### src/rtl/alu_pkg.sv
// Shared constants for the execute-stage ALU control and the M-extension sequencer.
// Contents: ALU op codes, aluop encodings, funct7 patterns, M-extension funct3 codes
// and the multiply/divide FSM state type.
package alu_pkg;

  // ALU operation codes; ADD..XOR keep their legacy 3-bit values zero-extended.
  localparam logic [3:0] ALU_ADD     = 4'b0000;
  localparam logic [3:0] ALU_SUB     = 4'b0001;
  localparam logic [3:0] ALU_AND     = 4'b0010;
  localparam logic [3:0] ALU_OR      = 4'b0011;
  localparam logic [3:0] ALU_XOR     = 4'b0100;
  localparam logic [3:0] ALU_SLT     = 4'b0101;
  localparam logic [3:0] ALU_SLL     = 4'b0110;
  localparam logic [3:0] ALU_SRL     = 4'b0111;
  localparam logic [3:0] ALU_SRA     = 4'b1000;
  localparam logic [3:0] ALU_SLTU    = 4'b1001;
  localparam logic [3:0] ALU_INVALID = 4'b1111;

  // aluop encodings from the main decoder
  localparam logic [1:0] ALUOP_ADD   = 2'b00;
  localparam logic [1:0] ALUOP_SUB   = 2'b01;
  localparam logic [1:0] ALUOP_RTYPE = 2'b10;
  localparam logic [1:0] ALUOP_ITYPE = 2'b11;

  // funct7 patterns
  localparam logic [6:0] F7_BASE   = 7'b0000000;
  localparam logic [6:0] F7_ALT    = 7'b0100000;
  localparam logic [6:0] F7_MULDIV = 7'b0000001;

  // M-extension funct3 codes
  localparam logic [2:0] MD_MUL    = 3'b000;
  localparam logic [2:0] MD_MULH   = 3'b001;
  localparam logic [2:0] MD_MULHSU = 3'b010;
  localparam logic [2:0] MD_MULHU  = 3'b011;
  localparam logic [2:0] MD_DIV    = 3'b100;
  localparam logic [2:0] MD_DIVU   = 3'b101;
  localparam logic [2:0] MD_REM    = 3'b110;
  localparam logic [2:0] MD_REMU   = 3'b111;

  typedef enum logic [1:0] {StIdle, StBusy, StDone} md_state_e;

endpackage

### src/rtl/md_iter_core.sv
// Iterative unsigned multiply / restoring divide datapath, one bit per cycle.
// Ports:
//   clk, rst_n    clock, synchronous active-low reset
//   start_i       load init_hi_i/init_lo_i/opb_i and op_div_i
//   iterate_i     with start_i: run XLEN steps (0 = preloaded result, no steps)
//   abort_i       stop iterating (flush)
//   op_div_i      1 = divide, 0 = multiply
//   init_hi_i/init_lo_i/opb_i  initial accumulator halves and fixed operand
//   last_o        this cycle performs the final step
//   hi_o, lo_o    multiply: product {hi,lo}; divide: hi=remainder, lo=quotient
module md_iter_core #(
  parameter int unsigned XLEN  = 32,
  parameter int unsigned CNT_W = $clog2(XLEN) + 1
) (
  input  logic            clk,
  input  logic            rst_n,
  input  logic            start_i,
  input  logic            iterate_i,
  input  logic            abort_i,
  input  logic            op_div_i,
  input  logic [XLEN-1:0] init_hi_i,
  input  logic [XLEN-1:0] init_lo_i,
  input  logic [XLEN-1:0] opb_i,
  output logic            last_o,
  output logic [XLEN-1:0] hi_o,
  output logic [XLEN-1:0] lo_o
);

  logic [XLEN-1:0]  hi_q, hi_d, lo_q, lo_d, opb_q, opb_d;
  logic [CNT_W-1:0] cnt_q, cnt_d;
  logic             div_q, div_d;
  logic [XLEN:0]    mul_sum, div_sh, div_diff;

  always_comb begin
    hi_d  = hi_q;
    lo_d  = lo_q;
    opb_d = opb_q;
    cnt_d = cnt_q;
    div_d = div_q;
    // Multiply: add multiplicand when the multiplier LSB is set, then shift {carry,hi,lo} right.
    mul_sum  = {1'b0, hi_q} + (lo_q[0] ? {1'b0, opb_q} : '0);
    // Divide: shift {rem,quo} left, try subtracting the divisor, keep it if non-negative.
    div_sh   = {hi_q, lo_q[XLEN-1]};
    div_diff = div_sh - {1'b0, opb_q};
    if (start_i) begin
      hi_d  = init_hi_i;
      lo_d  = init_lo_i;
      opb_d = opb_i;
      div_d = op_div_i;
      cnt_d = iterate_i ? CNT_W'(XLEN) : '0;
    end else if (abort_i) begin
      cnt_d = '0;
    end else if (cnt_q != '0) begin
      cnt_d = cnt_q - 1'b1;
      if (div_q) begin
        if (!div_diff[XLEN]) begin
          hi_d = div_diff[XLEN-1:0];
          lo_d = {lo_q[XLEN-2:0], 1'b1};
        end else begin
          hi_d = div_sh[XLEN-1:0];
          lo_d = {lo_q[XLEN-2:0], 1'b0};
        end
      end else begin
        hi_d = mul_sum[XLEN:1];
        lo_d = {mul_sum[0], lo_q[XLEN-1:1]};
      end
    end
  end

  always_ff @(posedge clk) begin
    if (!rst_n) begin
      hi_q  <= '0;
      lo_q  <= '0;
      opb_q <= '0;
      cnt_q <= '0;
      div_q <= 1'b0;
    end else begin
      hi_q  <= hi_d;
      lo_q  <= lo_d;
      opb_q <= opb_d;
      cnt_q <= cnt_d;
      div_q <= div_d;
    end
  end

  assign last_o = (cnt_q == CNT_W'(1));
  assign hi_o   = hi_q;
  assign lo_o   = lo_q;

endmodule

### src/rtl/alu_md_ctrl.sv
// Execute-stage ALU control: combinational RV32I op decode plus an iterative RV32M
// multiply/divide sequencer that stalls IF/ID/EX until its result is ready.
// Ports:
//   clk, rst_n               clock, synchronous active-low reset
//   valid_i, flush_i         EX holds a valid instruction / EX is flushed
//   aluop, funct3, funct7    decode inputs
//   rs1_val, rs2_val         operands
//   operation, md_sel        combinational ALU op code / M-extension select
//   stall_o                  pipeline hold
//   md_result, md_done       M result (held until the next completion) / one-cycle valid
// Build option: define MD_EARLY_OUT_EN to finish MUL with a zero operand and DIV/REM with
// |dividend| < |divisor| in one cycle.
module alu_md_ctrl
  import alu_pkg::*;
#(
  parameter int unsigned XLEN  = 32,
  parameter int unsigned OP_W  = 4,
  parameter int unsigned CNT_W = $clog2(XLEN) + 1
) (
  input  logic            clk,
  input  logic            rst_n,
  input  logic            valid_i,
  input  logic            flush_i,
  input  logic [1:0]      aluop,
  input  logic [2:0]      funct3,
  input  logic [6:0]      funct7,
  input  logic [XLEN-1:0] rs1_val,
  input  logic [XLEN-1:0] rs2_val,
  output logic [OP_W-1:0] operation,
  output logic            md_sel,
  output logic            stall_o,
  output logic [XLEN-1:0] md_result,
  output logic            md_done
);

  localparam logic [XLEN-1:0] MinNeg = {1'b1, {(XLEN-1){1'b0}}};

  // ---------------- decoder ----------------
  logic [3:0] op_base, op_dec;

  always_comb begin
    unique case (funct3)
      3'b000: op_base = ALU_ADD;
      3'b001: op_base = ALU_SLL;
      3'b010: op_base = ALU_SLT;
      3'b011: op_base = ALU_SLTU;
      3'b100: op_base = ALU_XOR;
      3'b101: op_base = ALU_SRL;
      3'b110: op_base = ALU_OR;
      3'b111: op_base = ALU_AND;
    endcase
  end

  always_comb begin
    op_dec = ALU_INVALID;
    unique case (aluop)
      ALUOP_ADD: op_dec = ALU_ADD;
      ALUOP_SUB: op_dec = ALU_SUB;
      ALUOP_RTYPE: begin
        // M-extension funct7 matches neither pattern, so it decodes INVALID.
        if (funct7 == F7_BASE) begin
          op_dec = op_base;
        end else if (funct7 == F7_ALT) begin
          if (funct3 == 3'b000)      op_dec = ALU_SUB;
          else if (funct3 == 3'b101) op_dec = ALU_SRA;
        end
      end
      ALUOP_ITYPE: begin
        // Outside the shifts, funct7 is immediate bits and is not checked.
        if (funct3 == 3'b000) begin
          op_dec = ALU_ADD;
        end else if (funct3 == 3'b001) begin
          if (funct7 == F7_BASE) op_dec = ALU_SLL;
        end else if (funct3 == 3'b101) begin
          if (funct7 == F7_BASE)     op_dec = ALU_SRL;
          else if (funct7 == F7_ALT) op_dec = ALU_SRA;
        end else begin
          op_dec = op_base;
        end
      end
    endcase
  end

  assign md_sel    = (aluop == ALUOP_RTYPE) && (funct7 == F7_MULDIV);
  assign operation = OP_W'(op_dec);

  // ---------------- operand preparation ----------------
  logic            is_div, a_sgn, b_sgn, a_neg, b_neg;
  logic            div_zero, div_ovf, early, fast, md_req;
  logic [XLEN-1:0] a_mag, b_mag, init_hi, init_lo, init_b;

  always_comb begin
    is_div   = funct3[2];
    a_sgn    = (funct3 == MD_MUL) || (funct3 == MD_MULH) || (funct3 == MD_MULHSU) ||
               (funct3 == MD_DIV) || (funct3 == MD_REM);
    b_sgn    = (funct3 == MD_MUL) || (funct3 == MD_MULH) ||
               (funct3 == MD_DIV) || (funct3 == MD_REM);
    a_neg    = a_sgn && rs1_val[XLEN-1];
    b_neg    = b_sgn && rs2_val[XLEN-1];
    a_mag    = a_neg ? -rs1_val : rs1_val;
    b_mag    = b_neg ? -rs2_val : rs2_val;
    div_zero = is_div && (rs2_val == '0);
    div_ovf  = ((funct3 == MD_DIV) || (funct3 == MD_REM)) &&
               (rs1_val == MinNeg) && (rs2_val == '1);
`ifdef MD_EARLY_OUT_EN
    early    = is_div ? (a_mag < b_mag) : ((rs1_val == '0) || (rs2_val == '0));
`else
    early    = 1'b0;
`endif
    fast     = div_zero || div_ovf || early;
    // Fast path preloads the final {remainder, quotient} / product and skips sign correction.
    if (fast) begin
      init_hi = (is_div && !div_ovf) ? rs1_val : '0;
      init_lo = div_zero ? '1 : (div_ovf ? rs1_val : '0);
      init_b  = '0;
    end else if (is_div) begin
      init_hi = '0;
      init_lo = a_mag;
      init_b  = b_mag;
    end else begin
      init_hi = '0;
      init_lo = b_mag;
      init_b  = a_mag;
    end
  end

  assign md_req = valid_i && md_sel && !flush_i;

  // ---------------- FSM ----------------
  md_state_e       state_q, state_d;
  logic [2:0]      f3_q, f3_d;
  logic            neg_q, neg_d, rneg_q, rneg_d, bypass_q, bypass_d;
  logic [XLEN-1:0] res_q, res_d;
  logic            core_start, core_abort, core_last;
  logic [XLEN-1:0] core_hi, core_lo;

  always_ff @(posedge clk) begin
    if (!rst_n) begin
      state_q  <= StIdle;
      f3_q     <= '0;
      neg_q    <= 1'b0;
      rneg_q   <= 1'b0;
      bypass_q <= 1'b0;
      res_q    <= '0;
    end else begin
      state_q  <= state_d;
      f3_q     <= f3_d;
      neg_q    <= neg_d;
      rneg_q   <= rneg_d;
      bypass_q <= bypass_d;
      res_q    <= res_d;
    end
  end

  always_comb begin
    state_d = state_q;
    unique case (state_q)
      StIdle:  if (md_req) state_d = fast ? StDone : StBusy;
      StBusy: begin
        if (flush_i)        state_d = StIdle;
        else if (core_last) state_d = StDone;
      end
      StDone:  state_d = StIdle;
      default: state_d = StIdle;
    endcase
  end

  always_comb begin
    core_start = 1'b0;
    core_abort = 1'b0;
    stall_o    = 1'b0;
    md_done    = 1'b0;
    unique case (state_q)
      StIdle: begin
        core_start = md_req;
        stall_o    = md_req;
      end
      StBusy: begin
        core_abort = flush_i;
        stall_o    = !flush_i;
      end
      StDone: begin
        core_abort = flush_i;
        md_done    = !flush_i;
      end
      default: ;
    endcase
    if (!rst_n) begin
      core_start = 1'b0;
      stall_o    = 1'b0;
      md_done    = 1'b0;
    end
  end

  // Capture op and sign flags when a request is accepted.
  always_comb begin
    f3_d     = core_start ? funct3 : f3_q;
    neg_d    = core_start ? (a_neg ^ b_neg) : neg_q;
    rneg_d   = core_start ? a_neg : rneg_q;
    bypass_d = core_start ? fast : bypass_q;
  end

  md_iter_core #(
    .XLEN  (XLEN),
    .CNT_W (CNT_W)
  ) u_core (
    .clk       (clk),
    .rst_n     (rst_n),
    .start_i   (core_start),
    .iterate_i (!fast),
    .abort_i   (core_abort),
    .op_div_i  (is_div),
    .init_hi_i (init_hi),
    .init_lo_i (init_lo),
    .opb_i     (init_b),
    .last_o    (core_last),
    .hi_o      (core_hi),
    .lo_o      (core_lo)
  );

  // ---------------- sign correction / result select ----------------
  logic [2*XLEN-1:0] prod_fix;
  logic [XLEN-1:0]   quo_fix, rem_fix, res_sel;

  always_comb begin
    prod_fix = (neg_q && !bypass_q) ? -{core_hi, core_lo} : {core_hi, core_lo};
    quo_fix  = (neg_q && !bypass_q) ? -core_lo : core_lo;
    // Remainder follows the sign of the dividend.
    rem_fix  = (rneg_q && !bypass_q) ? -core_hi : core_hi;
    unique case (f3_q)
      MD_MUL:                        res_sel = prod_fix[XLEN-1:0];
      MD_MULH, MD_MULHSU, MD_MULHU:  res_sel = prod_fix[2*XLEN-1:XLEN];
      MD_DIV, MD_DIVU:               res_sel = quo_fix;
      default:                       res_sel = rem_fix;
    endcase
  end

  assign md_result = md_done ? res_sel : res_q;
  assign res_d     = md_result;

endmodule

### config.mk
export PLATFORM = ihp-sg13g2
export DESIGN_NAME = alu_md_ctrl
export DESIGN_NICKNAME = d
export VERILOG_FILES = /design/src/rtl/alu_pkg.sv /design/src/rtl/md_iter_core.sv /design/src/rtl/alu_md_ctrl.sv
export SDC_FILE = /design/constraint.sdc
export NUM_CORES = 1
export LEC_CHECK = 0
export ABC_CLOCK_PERIOD_IN_PS = 3000
export BUFFER_PORTS_ARGS = -buffer_cell sg13g2_buf_2
export CAP_MARGIN = 30
export CORE_ASPECT_RATIO = 0.5
export CORE_MARGIN = 17
export CORE_UTILIZATION = 64
export DETAILED_ROUTE_END_ITERATION = 8
export GPL_TIMING_DRIVEN = 0
export PLACE_DENSITY = 0.83
export SLEW_MARGIN = 20
export SYNTH_ARGS = -nofsm -noshare
export SYNTH_HDL_FRONTEND = slang
export SYNTH_HIERARCHICAL = 1
export SYNTH_SLANG_ARGS = --single-unit
### constraint.sdc
create_clock -name clk -period 3 [get_ports clk]
set_clock_uncertainty 0.2 [all_clocks]
set_input_delay 0.45 -clock clk [delete_from_list [all_inputs] [get_ports clk]]
set_output_delay 0.45 -clock clk [all_outputs]
set_load 0.05 [all_outputs]
### ihp-sg13g2_excerpts/config.mk
# Some lines of ihp-sg13g2/config.mk
# The design's config.mk overrides what is set with ?=.
export DONT_USE_CELLS += \
sg13g2_lgcp_1 \
sg13g2_sighold \
sg13g2_slgcp_1 \
sg13g2_dfrbp_2
export MIN_ROUTING_LAYER    ?= Metal2
export MAX_ROUTING_LAYER    ?= Metal5
### ihp-sg13g2_excerpts/tech.lef
# Some lines of ihp-sg13g2/lef/sg13g2_tech.lef
LAYER Metal1
  TYPE ROUTING ;
  DIRECTION HORIZONTAL ;
  PITCH 0.42 ;
  WIDTH 0.16 ;
END Metal1
LAYER Metal2
  TYPE ROUTING ;
  DIRECTION VERTICAL ;
  PITCH 0.48 ;
  WIDTH 0.20 ;
END Metal2
LAYER Metal3
  TYPE ROUTING ;
  DIRECTION HORIZONTAL ;
  PITCH 0.42 ;
  WIDTH 0.20 ;
END Metal3
LAYER Metal4
  TYPE ROUTING ;
  DIRECTION VERTICAL ;
  PITCH 0.48 ;
  WIDTH 0.20 ;
END Metal4
LAYER Metal5
  TYPE ROUTING ;
  DIRECTION HORIZONTAL ;
  PITCH 0.42 ;
  WIDTH 0.20 ;
END Metal5
# Some lines of ihp-sg13g2/lef/sg13g2_stdcell.lef
SITE CoreSite
  CLASS CORE ;
  SIZE 0.48 BY 3.78 ;
END CoreSite
### ihp-sg13g2_excerpts/setRC.tcl
# Some lines of ihp-sg13g2/setRC.tcl
# kohm/um and pF/um, for estimates until the routed wires are extracted.
set_layer_rc -layer Metal2 -resistance 2.53519E-03 -capacitance 1.69121E-04
set_layer_rc -layer Metal3 -resistance 1.54329E-03 -capacitance 1.82832E-04
set_layer_rc -layer Metal4 -resistance 6.31424E-04 -capacitance 1.66454E-04
set_layer_rc -layer Metal5 -resistance 6.84051E-04 -capacitance 8.57431E-05
set_wire_rc -signal -resistance 2.07259E-03 -capacitance 1.73072E-04
set_wire_rc -clock -resistance 2.48603E-03 -capacitance 1.44812E-04
### ihp-sg13g2_excerpts/cells.lib
/* An excerpt, not the whole library; the values are those that the flow read. Cells: for some kinds
   of gate, the type with the most total area after synthesis of the first run. Some cells of the
   worst setup path after synthesis of the first run are included. Some of that path's arcs have
   their delay table, in full. Other cells, attributes and tables are omitted. */
/* ihp-sg13g2/lib/sg13g2_stdcell_typ_1p20V_25C.lib */
library (sg13g2_stdcell_typ_1p20V_25C) {
  delay_model : table_lookup;
  capacitive_load_unit (1,pf);
  leakage_power_unit : "1pW";
  time_unit : "1ns";
  voltage_unit : "1V";
  nom_temperature : 25;
  nom_voltage : 1.2;
  operating_conditions (sg13g2_stdcell_typ_1p20V_25C) {
    process : 1;
    temperature : 25;
    voltage : 1.2;
  }
  lu_table_template (TIMING_DELAY_7x7ds1) {
    variable_1 : input_net_transition;
    variable_2 : total_output_net_capacitance;
  }
  cell (sg13g2_and2_1) {
    area : 9.072;
    pin (X) {
      direction : "output";
      function : "(A*B)";
      timing () {
        related_pin : "B";
        timing_sense : positive_unate;
        timing_type : combinational;
        cell_rise (TIMING_DELAY_7x7ds1) {
          index_1 ("0.0186, 0.0966, 0.174, 0.3294, 0.6408, 1.263, 2.5074");
          index_2 ("0.001, 0.0234, 0.039, 0.0648, 0.108, 0.18, 0.3");
          values ( \
            "0.0708644, 0.139707, 0.183297, 0.254913, 0.374553, 0.573992, 0.906072", \
            "0.101782, 0.171414, 0.21506, 0.286705, 0.406499, 0.60576, 0.938076", \
            "0.12286, 0.19369, 0.237393, 0.309169, 0.428788, 0.628273, 0.960245", \
            "0.153264, 0.226618, 0.270243, 0.341977, 0.461873, 0.661303, 0.993491", \
            "0.194895, 0.275986, 0.319144, 0.390797, 0.510158, 0.709518, 1.04161", \
            "0.249501, 0.343695, 0.388548, 0.460117, 0.57928, 0.778562, 1.11102", \
            "0.321032, 0.436225, 0.485923, 0.559083, 0.679413, 0.879465, 1.2122" \
          );
        }
      }
    }
    pin (A) {
      direction : "input";
      capacitance : 0.00254256;
    }
    pin (B) {
      direction : "input";
      capacitance : 0.00253612;
    }
  }
  cell (sg13g2_dfrbpq_1) {
    area : 48.9888;
    cell_leakage_power : 510.516;
    pin (Q) {
      direction : "output";
      function : "IQ";
    }
    pin (CLK) {
      direction : "input";
      capacitance : 0.00276968;
    }
    pin (D) {
      direction : "input";
      capacitance : 0.00141962;
    }
    pin (RESET_B) {
      direction : "input";
      capacitance : 0.00508666;
    }
    ff (IQ,IQN) {
      clear : "RESET_B'";
      clocked_on : "CLK";
      next_state : "D";
    }
  }
  cell (sg13g2_nand2_1) {
    area : 7.2576;
    cell_leakage_power : 81.2456;
    pin (Y) {
      direction : "output";
      function : "!(A*B)";
    }
    pin (A) {
      direction : "input";
      capacitance : 0.00288593;
    }
    pin (B) {
      direction : "input";
      capacitance : 0.00297812;
    }
  }
  cell (sg13g2_nor4_1) {
    area : 10.8864;
    pin (Y) {
      direction : "output";
      function : "!(A+B+C+D)";
      timing () {
        related_pin : "D";
        timing_sense : negative_unate;
        timing_type : combinational;
        cell_fall (TIMING_DELAY_7x7ds1) {
          index_1 ("0.0186, 0.0966, 0.174, 0.3294, 0.6408, 1.263, 2.5074");
          index_2 ("0.001, 0.0234, 0.039, 0.0648, 0.108, 0.18, 0.3");
          values ( \
            "0.0254532, 0.076734, 0.11138, 0.168656, 0.264502, 0.424242, 0.690394", \
            "0.0511428, 0.123533, 0.160909, 0.219122, 0.31503, 0.474717, 0.740979", \
            "0.0647452, 0.158773, 0.202404, 0.265839, 0.364121, 0.523979, 0.79006", \
            "0.0816772, 0.211649, 0.267381, 0.344309, 0.454333, 0.620703, 0.887295", \
            "0.102217, 0.288298, 0.364727, 0.465842, 0.603296, 0.795831, 1.08043", \
            "0.122627, 0.392247, 0.502518, 0.642512, 0.829593, 1.07541, 1.41518", \
            "0.135059, 0.517929, 0.681673, 0.888423, 1.14875, 1.49061, 1.93492" \
          );
        }
      }
    }
    pin (A) {
      direction : "input";
      capacitance : 0.00298675;
    }
    pin (B) {
      direction : "input";
      capacitance : 0.003003;
    }
    pin (C) {
      direction : "input";
      capacitance : 0.00297233;
    }
    pin (D) {
      direction : "input";
      capacitance : 0.00283259;
    }
  }
  cell (sg13g2_o21ai_1) {
    area : 9.072;
    cell_leakage_power : 126.64;
    pin (Y) {
      direction : "output";
      function : "!((A1+A2)*B1)";
    }
    pin (A1) {
      direction : "input";
      capacitance : 0.00337155;
    }
    pin (A2) {
      direction : "input";
      capacitance : 0.0033406;
    }
    pin (B1) {
      direction : "input";
      capacitance : 0.00320963;
    }
  }
  cell (sg13g2_or4_1) {
    area : 14.5152;
    pin (X) {
      direction : "output";
      function : "(A+B+C+D)";
      timing () {
        related_pin : "A";
        timing_sense : positive_unate;
        timing_type : combinational;
        cell_fall (TIMING_DELAY_7x7ds1) {
          index_1 ("0.0186, 0.0966, 0.174, 0.3294, 0.6408, 1.263, 2.5074");
          index_2 ("0.001, 0.0234, 0.039, 0.0648, 0.108, 0.18, 0.3");
          values ( \
            "0.186325, 0.273292, 0.314355, 0.376627, 0.47518, 0.635858, 0.90263", \
            "0.21251, 0.299456, 0.341238, 0.403, 0.501472, 0.662333, 0.928837", \
            "0.231399, 0.318971, 0.360401, 0.422785, 0.520952, 0.681753, 0.948369", \
            "0.259576, 0.349301, 0.391453, 0.454151, 0.552887, 0.713769, 0.980452", \
            "0.297874, 0.392412, 0.436033, 0.500334, 0.599201, 0.760749, 1.0277", \
            "0.342544, 0.448359, 0.494647, 0.560988, 0.661532, 0.823234, 1.09098", \
            "0.390952, 0.517973, 0.570618, 0.642783, 0.748923, 0.912335, 1.18113" \
          );
        }
      }
    }
    pin (A) {
      direction : "input";
      capacitance : 0.00258785;
    }
    pin (B) {
      direction : "input";
      capacitance : 0.00249715;
    }
    pin (C) {
      direction : "input";
      capacitance : 0.00246439;
    }
    pin (D) {
      direction : "input";
      capacitance : 0.00238229;
    }
  }
}
### Use of the excerpt's cells after synthesis of the first run

Instances and area:

| cell | count | area of all instances (µm²) |
|---|---|---|
| dfrbpq_1 | 143 | 7005.4 |
| o21ai_1 | 280 | 2540.2 |
| nand2_1 | 304 | 2206.3 |
| and2_1 | 204 | 1850.7 |
| nor4_1 | 46 | 500.8 |
| or4_1 | 26 | 377.4 |
| types not in the excerpt (34) | 1781 | 17985.8 |
| all cells | 2784 | 32466.5 |

### Slew, load and delay along the worst setup path after synthesis of the first run

OpenSTA, ideal clock, no wires.

| start of the path | value |
|---|---|
| path type | input port to flip-flop |
| arrival at the input port | 0.4500 ns |

Arcs:

| cell | timing arc | edges | slew at the input (ns) | load capacitance (pF) | cell delay (ns) |
|---|---|---|---|---|---|
| or4_1 | A->X | fall->fall | 0.0000 | 0.0058 | 0.1988 |
| nor4_1 | B->Y | fall->rise | 0.0511 | 0.0525 | 0.7312 |
| and4_1 | C->X | rise->rise | 0.9096 | 0.0023 | 0.3052 |
| buf_1 | A->X | rise->rise | 0.0537 | 0.0129 | 0.0997 |
| and2_1 | B->X | rise->rise | 0.0628 | 0.0085 | 0.1117 |
| buf_1 | A->X | rise->rise | 0.0502 | 0.0112 | 0.0932 |
| inv_1 | A->Y | rise->fall | 0.0562 | 0.0082 | 0.0502 |
| o21ai_1 | B1->Y | fall->rise | 0.0381 | 0.0023 | 0.0369 |
| buf_1 | A->X | rise->rise | 0.0654 | 0.0117 | 0.1011 |
| nand2_1 | B->Y | rise->fall | 0.0583 | 0.0178 | 0.1222 |
| nor2_1 | B->Y | fall->rise | 0.1278 | 0.0207 | 0.1980 |
| nand4_1 | D->Y | rise->fall | 0.1941 | 0.0032 | 0.1480 |
| o21ai_1 | A2->Y | fall->rise | 0.0856 | 0.0029 | 0.0978 |
| nor4_1 | D->Y | rise->fall | 0.0752 | 0.0014 | 0.0454 |

| end of the path | value |
|---|---|
| arrival | 2.7894 ns |
| required time | 2.6783 ns |
| slack | -0.1111 ns |

==> impl_metrics.ini, run 1 <==
[outcome]
status = finished, violations left
violations = max-fanout violations, negative setup slack

[detailed_routing]
wl_um = 111800
postRouteAntennaNets = 0
vias_per_cell = 7.061
vias = 23870
drc = 0
wl_per_cell_um = 33.06
first_pass_iters = 5
drt_iter0_drc = 2839

[worst_setup_path]
reg2reg_from = u_core/hi_o[9]
path_class = register to register
cp-endpoint = u_core/hi_o[18]
end_kind = register
critPathLaunch = u_core/hi_o[9]
crit_path_max_fanout = 8
startpoint_type = register
r2r_cells = 19
worstPathArrival_ns = 3.02
rrSetupSlack_ns = -0.07
worst_ep_required_time_ns = 2.95
r2r-end = u_core/hi_o[18]

[placed_design]
dpl.cell_count = 3209
dp_hpwl_um = 85560
gp_congestion = 0.6272
portBuffers = 102
dp_slack_ns = -1.870

[cells_and_area]
drive_above_1_share_pct = 12.07
final_common_cell = buf_1
area_growth_pct = 23.07
layout.cells.most_common_list = buf_1 (428), nand2_1 (298), o21ai_1 (280)
nNetsFinal = 3448
antennaDiodeCount = 0
nFillCells = 2177
final_cell_count_no_fill = 3381

[sta]
drv_fanout = 1
whs_ns = 0.1045
slew_headroom_pct = 81.76
finalMaxSlewViolations = 0
timing.final.crit_share_pct = 102.5
fmax_mhz = 325.3
setup_slack_ns = -0.07365
final.min_clock_period_ns = 3.074
rsz0062_at_grt = true
tightest_slew_ns = 0.4574
finalSetupViolCount = 3
final_hold_viol_count = 0

[global_route]
grt_max_degree = 17
grt_overflow = 0
gr-usage-all-layers_pct = 20.36
grt_pass1_vias = 21530
antenna_found_initial = 0
grt_pass1_wl_um = 157400

[hold_path]
hold_path.class = register to register

[yosys]
yosys_warnings = 4
netlist_area_mm2 = 0.03247
avgSynthCellArea_um2 = 11.66
synth_ff_type = dfrbpq_1
synth_seq_cells = 143
ys_seq_area_share_pct = 21.58
synthDistinctLibCells = 40
netlist_instances = 2784

[cts]
cts_inserted_buffers = 49
cts.sinks = 143
hold_buffers = 0
htree_levels = 5
clkTransAtPathRegs_ns = 0.02
cts_root_buf = buf_16
clk_latency_ns = 0.30
clk_path_buf_depth = 3
cts_tree = built

[floorplan]
core_area_mm2 = 0.04932
chipHeight_um = 193.3
initial_utilization_pct = 65.84
taps = 0
num_rows = 41
dieArea_mm2 = 0.06814
die-width_um = 352.5
io_pins = 119

[power]
power_density_mw_per_mm2 = 261.7
total_leakage_power_nw = 855.9
ir_drop_mv = 11.46

[job]
drv_cap = 0
==> cell type report <==
cell class	instances	area (um^2)	area share (%)
buffer	295	2747	6.874
clock buffer	49	2223	5.562
clock inverter	15	81.65	0.2043
inverter	112	616.9	1.544
multi-input combinational	2225	22560	56.44
sequential	143	7036	17.61
tie	143	1038	2.597
timing repair buffer	399	3663	9.167
==> synth_stat cells (46+ instances only) <==
master,n,area share [%]
nand2_1,304,6.8
o21ai_1,280,7.8
a21oi_1,241,6.7
buf_1,225,5.0
nor2_1,206,4.6
and2_1,204,5.7
xnor2_1,149,6.7
dfrbpq_1,143,22
inv_1,111,1.9
a22oi_1,105,3.5
nor3_1,99,2.8
nand3_1,83,2.3
xor2_1,69,3.1
a221oi_1,67,3.0
nand2b_1,60,1.7
buf_2,48,1.3
nor4_1,46,1.5
==> stage by stage <==
step / setup TNS (ns) / utilization [%] / instance area [um^2] / power, mW
floorplan: 0 / - / 33500 / 5.202
global placement: -6.697 / 69.81 / 34430 / 6.186
detailed placement: -51.23 / 72.49 / 35750 / 6.402
CTS: 0 / 78.60 / 38770 / 9.819
global route: -1.743 / 81.02 / 39960 / 10.71
finish: -0.1558 / 81.02 / 39960 / 10.46
==> critical path: stages (launching register included) <==
cell	delay, ns
dfrbpq_2	0.23
buf_2	0.13
buf_4	0.12
a22oi_1	0.17
nand3_1	0.15
nand3b_1	0.16
a221oi_1	0.18
buf_4	0.15
nor2_2	0.04
a221oi_1	0.20
buf_2	0.15
o21ai_1	0.08
and4_1	0.13
buf_8	0.09
and2_1	0.09
buf_8	0.08
buf_1	0.12
nor3_1	0.18
xnor2_1	0.13
a221oi_1	0.15
==> kinds of logic after synthesis <==
kind of cell           after synthesis  synth area share (%)
AO/OA/AOI/OAI                      729                 22.49
flip-flops                         143                 21.58
buffers and inverters              414                 9.802
AND/OR/NAND/NOR                   1239                 34.16
multiplexers                        39                 2.180
XOR/XNOR                           218                 9.746
other                                2               0.04471
==> worst min-delay path by stage <==
stage / startpoint / endpoint / cells past startpoint
finish: res_q[15] / res_q[15] / 2
global route: res_q[15] / res_q[15] / 2
CTS: res_q[15] / res_q[15] / 2
detailed placement: res_q[15] / res_q[15] / 2
global placement: res_q[15] / res_q[15] / 2
floorplan: res_q[15] / res_q[15] / 2
==> metal layers <==
layer	share of wire, %	routed length [um]	vias to the layer above	GRT usage (%)
Metal3	44	48840	2341	33.45
Metal1	-	-	10720	-
Metal2	38	42030	10550	44.05
Metal5	2.3	2605	-	0.8671
Metal4	16	18300	266	4.568
==> what timing repair did <==
item / in CTS / in global routing
setup buffers: 43 / 72
pin swaps: 34 / 70
resized for setup: 94 / 123
setup endpoints to repair: 70 / 81
==> state kept, by name, indices dropped and copies added (netlist names) <==
register,count
neg_q,1
u_core/opb_q,32
f3_q,3
rneg_q,1
u_core/lo_o,32
u_core/div_q,1
u_core/cnt_q,6
res_q,32
state_q,2
u_core/hi_o,32
bypass_q,1
==> where the power goes <==
| part | switching (mW) | internal (mW) | total (mW) |
|---|---|---|---|
| logic | 2.60 | 1.56 | 4.16 |
| clock network | 0.933 | 2.38 | 3.31 |
| registers | 0.171 | 2.81 | 2.98 |
(Power assumes the default switching activity.)
==> run 2, diff against run 1 <==
CORE_UTILIZATION = 60   (was 64)
PLACE_DENSITY = 0.79   (was 0.83)
==> impl_metrics.ini, run 2 (synthesized netlist as in run 1, its figures left out) <==
[power]
p_comb_share_pct = 41.3
swShare_pct = 35.34
p_sw_mw = 3.785
p_seq_share_pct = 27.9
total_leakage_power_nw = 1059
clockPowerShare_pct = 30.8
ir_drop_mv = 8.795
power_density_mw_per_mm2 = 261.4
p_int_mw = 6.923

[worst_setup_path]
crit_chain = buf_2 > or4_1 > buf_4 > nor4_2 > nand4_1 > buf_2 > nor4_2 > buf_4 > buf_1 > buf_2 > buf_1 > and2_1 > o21ai_1 > a221oi_1 > a21o_1 > and2_1
crit_path_max_fanout = 8
slowest_stage = nor4_2
critical_path.most_common_cell = buf_2
worstPathArrival_ns = 3.07
startpoint_type = input pin
worst_ep_required_time_ns = 2.98
max_stage_delay_ns = 0.37
path_class = input pin to register
end_kind = register

[floorplan]
num_rows = 43
core_area_mm2 = 0.05337
taps = 0
dieArea_mm2 = 0.07205
chipHeight_um = 198.5
die-width_um = 363.0
initial_utilization_pct = 60.85
io_pins = 119

[sta]
setup_tns_ns = -0.3767
timing.final.crit_share_pct = 102.9
finalSetupViolCount = 12
fmax_mhz = 323.9
finalMaxSlewViolations = 0
rsz0062_at_grt = true
final.min_clock_period_ns = 3.087
tightest_slew_ns = 0.5903
final_hold_viol_count = 0
setup_slack_ns = -0.08745
drv_fanout = 1
slew_headroom_pct = 76.46

[placed_design]
gp_congestion = 0.6199
dp_hpwl_um = 86790
dpl.cell_count = 3210
portBuffers = 102
dp_slack_ns = -2.029

[outcome]
violations = max-fanout violations, negative setup slack
status = finished, violations left

[cells_and_area]
nNetsFinal = 3496
layout.cells.most_common_list = buf_1 (474), nand2_1 (288), o21ai_1 (280)
area_growth_pct = 26.16
drive_above_1_share_pct = 12.98
seqCellArea_mm2 = 0.007033
antennaDiodeCount = 0
final_cell_count_no_fill = 3429
final_common_cell = buf_1
nFillCells = 2465
multi_input_area_mm2 = 0.02274

[cts]
clkTransAtPathRegs_ns = 0.02
htree_levels = 5
cts_root_buf = buf_16
cts_tree = built
clk_latency_ns = 0.30
clk_path_buf_depth = 3
cts.sinks = 143
cts_inserted_buffers = 49

[detailed_routing]
vias = 24430
vias_per_cell = 7.123
postRouteAntennaNets = 0
wl_per_cell_um = 33.08
drc = 0
first_pass_iters = 5
drt_iter0_drc = 3136
wl_um = 113400

[job]
drv_cap = 0

[global_route]
grt_pass1_wl_um = 158400
grt_max_degree = 17
antenna_found_initial = 0
grt_overflow = 0
grt_pass1_vias = 21590
gr-usage-all-layers_pct = 19.27

[hold_path]
hold_path.class = register to register
-- run 2: power by group through the flow --
stage,sequential [mW],clock [mW],combinational (mW)
2_1_floorplan,2.87,0,2.33
5_1_grt,2.99,3.39,4.58
4_1_cts,2.99,3.28,3.62
6_report,2.99,3.30,4.42
3_5_place_dp,2.99,0,3.41
3_3_place_gp,3.00,0,3.20
-- run 2: what timing repair did --
action	CTS	global route
gates resized for setup	123	161
pin swaps	40	93
hold buffers	0	0
setup buffers	91	87
setup endpoints to repair	67	88
-- run 2: layer usage --
metal / track usage, % / vias to the layer above / routed length [um]
Metal1: - / 10820 / -
Metal2: 42.47 / 10930 / 43350
Metal3: 31.63 / 2396 / 49140
Metal4: 4.221 / 283 / 18600
Metal5: 0.3299 / - / 2351
-- run 2: path summary, 6_finish.rpt --
kind / slack, ns / from / cells past startpoint / endpoint
setup / recovery: -0.09 / rs2_val[1] / 16 / u_core/hi_o[17]
hold / removal: 0.11 / res_q[15] / 2 / res_q[15]
setup reg to reg: -0.06 / u_core/lo_o[0] / 19 / u_core/hi_o[28]
hold reg to reg: 0.11 / res_q[15] / 2 / res_q[15]
-- run 2: cell type report --
type,count,area share (%)
Buffer,294,7.038
Clock buffer,49,5.426
Clock inverter,15,0.1993
Inverter,112,1.515
Multi-Input combinational cell,2225,55.51
Sequential cell,143,17.17
Tie cell,143,2.533
Timing Repair Buffer,448,10.61
-- run 2: worst max-delay path, delay by kind of cell --
kind	cells	cell delay, ns
compound gates	3	0.40
simple gates	6	1.11
buf+inv	7	1.10
-- run 2: metrics by stage --
step	area [um^2]	hold slack (ns)	util, %	power, mW
final	40970	0.1064	76.76	10.71
after detailed placement	35760	0.1022	67.01	6.401
after global routing	40970	0.1325	76.76	10.97
after global placement	34430	0.09708	64.52	6.198
after floorplan	33500	0.08660	-	5.202
after CTS	39300	0.1085	73.64	9.891
==> run 3, diff against run 2 <==
ABC_AREA = 1   (was default)
CELL_PAD_IN_SITES_DETAIL_PLACEMENT = 0   (was default)
CELL_PAD_IN_SITES_GLOBAL_PLACEMENT = 1   (was default)
CORE_UTILIZATION = 47   (was 60)
CTS_CLUSTER_DIAMETER = 100   (was default)
PLACE_DENSITY = default   (was 0.79)
PLACE_DENSITY_LB_ADDON = 0.1   (was default)
==> impl_metrics.ini, run 3 <==
[worst_setup_path]
critical_path.most_common_cell = buf_1
worstPathArrival_ns = 4.61
end_kind = register
max_stage_delay_ns = 0.20
crit_path_max_fanout = 3
startpoint_type = register
rrSetupSlack_ns = -1.65
slowest_stage = dfrbpq_2
worst_ep_required_time_ns = 2.97
r2r_cells = 59
r2r-end = u_core/hi_o[16]
path_class = register to register
reg2reg_from = u_core/lo_o[31]

[detailed_routing]
first_pass_iters = 5
drc = 0
postRouteAntennaNets = 0
wl_um = 105300
vias = 21700
drt_iter0_drc = 1729
wl_per_cell_um = 30.17
vias_per_cell = 6.219

[hold_path]
hold_path.class = register to register
min-delay-start = neg_q
whs_path_depth = 2
hold_end = neg_q

[placed_design]
dp_slack_ns = -1.880
gp_congestion = 0.5362
portBuffers = 109
dp_hpwl_um = 83130

[sta]
whs_ns = 0.09217
rsz0062_at_grt = true
setup_slack_ns = -1.646
fmax_mhz = 215.2
final_hold_viol_count = 0
finalSetupViolCount = 78
drv_fanout = 1
slew_headroom_pct = 83.07
setup_tns_ns = -49.78
finalMaxSlewViolations = 0
tightest_slew_ns = 0.4246
final.min_clock_period_ns = 4.646
timing.final.crit_share_pct = 154.9

[cells_and_area]
nFillCells = 3585
final_common_cell = buf_1
layout.cells.most_common_list = buf_1 (507), nand2_1 (393), inv_1 (339)
area_growth_pct = 28.86
nNetsFinal = 3556
drive_above_1_share_pct = 11.78

[global_route]
grt_pass1_wl_um = 152500
grt_pass1_vias = 20710
antenna_found_initial = 0
grt_overflow = 0
grt_max_degree = 17
gr-usage-all-layers_pct = 16.43

[floorplan]
io_pins = 119
initial_utilization_pct = 47.84
num_rows = 46
core_area_mm2 = 0.06143
dieArea_mm2 = 0.08172
die-width_um = 387.6
taps = 0
chipHeight_um = 210.8

[cts]
htree_levels = 5
clkTransAtPathRegs_ns = 0.02
clk_latency_ns = 0.30
hold_buffers = 0
cts_root_buf = buf_16
cts_tree = built
cts_inserted_buffers = 49
clk_path_buf_depth = 3
cts.sinks = 143

[power]
total_leakage_power_nw = 1665
power_density_mw_per_mm2 = 273.8
ir_drop_mv = 9.392

[yosys]
synth_ff_type = dfrbpq_1
yosys.area.top_type = dfrbpq_1
synthDistinctLibCells = 37
avgSynthCellArea_um2 = 10.66
synth_seq_cells = 143
netlist_area_mm2 = 0.02939
netlist_top_cells_count = nand2_1 (443), nor2_1 (342), inv_1 (340)
synth.most_common_cell = nand2_1
ys_seq_area_share_pct = 23.84
synthTopCellsByArea = dfrbpq_1 (24%), nand2_1 (11%), a21oi_1 (9.6%)
yosys_warnings = 4
netlist_instances = 2756
yosysTopAreaCellShare_pct = 23.84

[job]
drv_cap = 0

[outcome]
violations = max-fanout violations, negative setup slack
status = finished, violations left
[run 3: layout make-up]
type	instances	area, um^2	area share, %
multi-input combinational	2080	18970	50.09
sequential	143	7018	18.53
timing repair buffer	528	4705	12.42
clock buffer	49	2223	5.869
inverter	358	2039	5.385
buffer	173	1791	4.729
tie	143	1038	2.741
clock inverter	15	81.65	0.2156
antenna	1	5.443	0.01437
[run 3: critical path: cells and delay by family, from the launching register on]
family,cells,cell delay [ns]
AOI/OAI and AO/OA,2,0.17
buffers and inverters,36,2.39
DFF,1,0.20
and+or+nand+nor,21,1.57
[run 3: cells by family (layout without fill, tap and decap cells)]
logic type	after synthesis	after routing	share of synthesized area (%)
flip-flops	143	143	23.84
AND/OR/NAND/NOR	1299	1299	36.19
buffers and inverters	531	1123	12.69
other	2	144	0.04939
AO/OA/AOI/OAI	655	655	20.97
XOR/XNOR	123	123	6.075
multiplexers	3	3	0.1852
[run 3: worst max path at each step]
stage	startpoint	to	slack (ns)	cells after the start
2_1_floorplan	u_core/hi_o[0]	u_core/hi_o[21]	-0.23	42
3_3_place_gp	u_core/hi_o[4]	u_core/hi_o[20]	-1.09	39
3_5_place_dp	u_core/hi_o[4]	u_core/hi_o[20]	-1.88	42
4_1_cts	u_core/lo_o[31]	u_core/hi_o[24]	-1.18	50
5_1_grt	u_core/hi_o[4]	u_core/hi_o[16]	-1.91	57
6_report	u_core/lo_o[31]	u_core/hi_o[16]	-1.65	59
[run 3: routing by layer]
metal,up-vias,wire [um],global-route usage [%],share of wire (%)
Metal1,10400,-,-,-
Metal2,9888,44780,35.63,43
Metal3,1328,49660,28.99,47
Metal4,92,9549,1.487,9.1
Metal5,-,1299,0.2837,1.2
[run 3: repair_timing]
action	CTS	global route
setup endpoints to repair	127	121
resized for setup	177	40
pin swaps	56	32
setup buffers	343	4
[run 3: power breakdown]
group	total, mW	switching (mW)	internal [mW]
combinational	3.94	2.34	1.60
sequential	3.08	0.194	2.89
clock	3.35	0.966	2.38
[run 3: stage by stage]
stage               total power, mW  cell area (um^2)  std cells  util (%)
floorplan                     5.057             30450       2897         -
global placement              5.919             31430       3006     51.17
detailed placement            6.116             32390       3137     52.72
CTS                           10.10             37710       3487     61.38
global route                  10.76             37860       3489     61.64
finish                        10.37             37870       3490     61.65
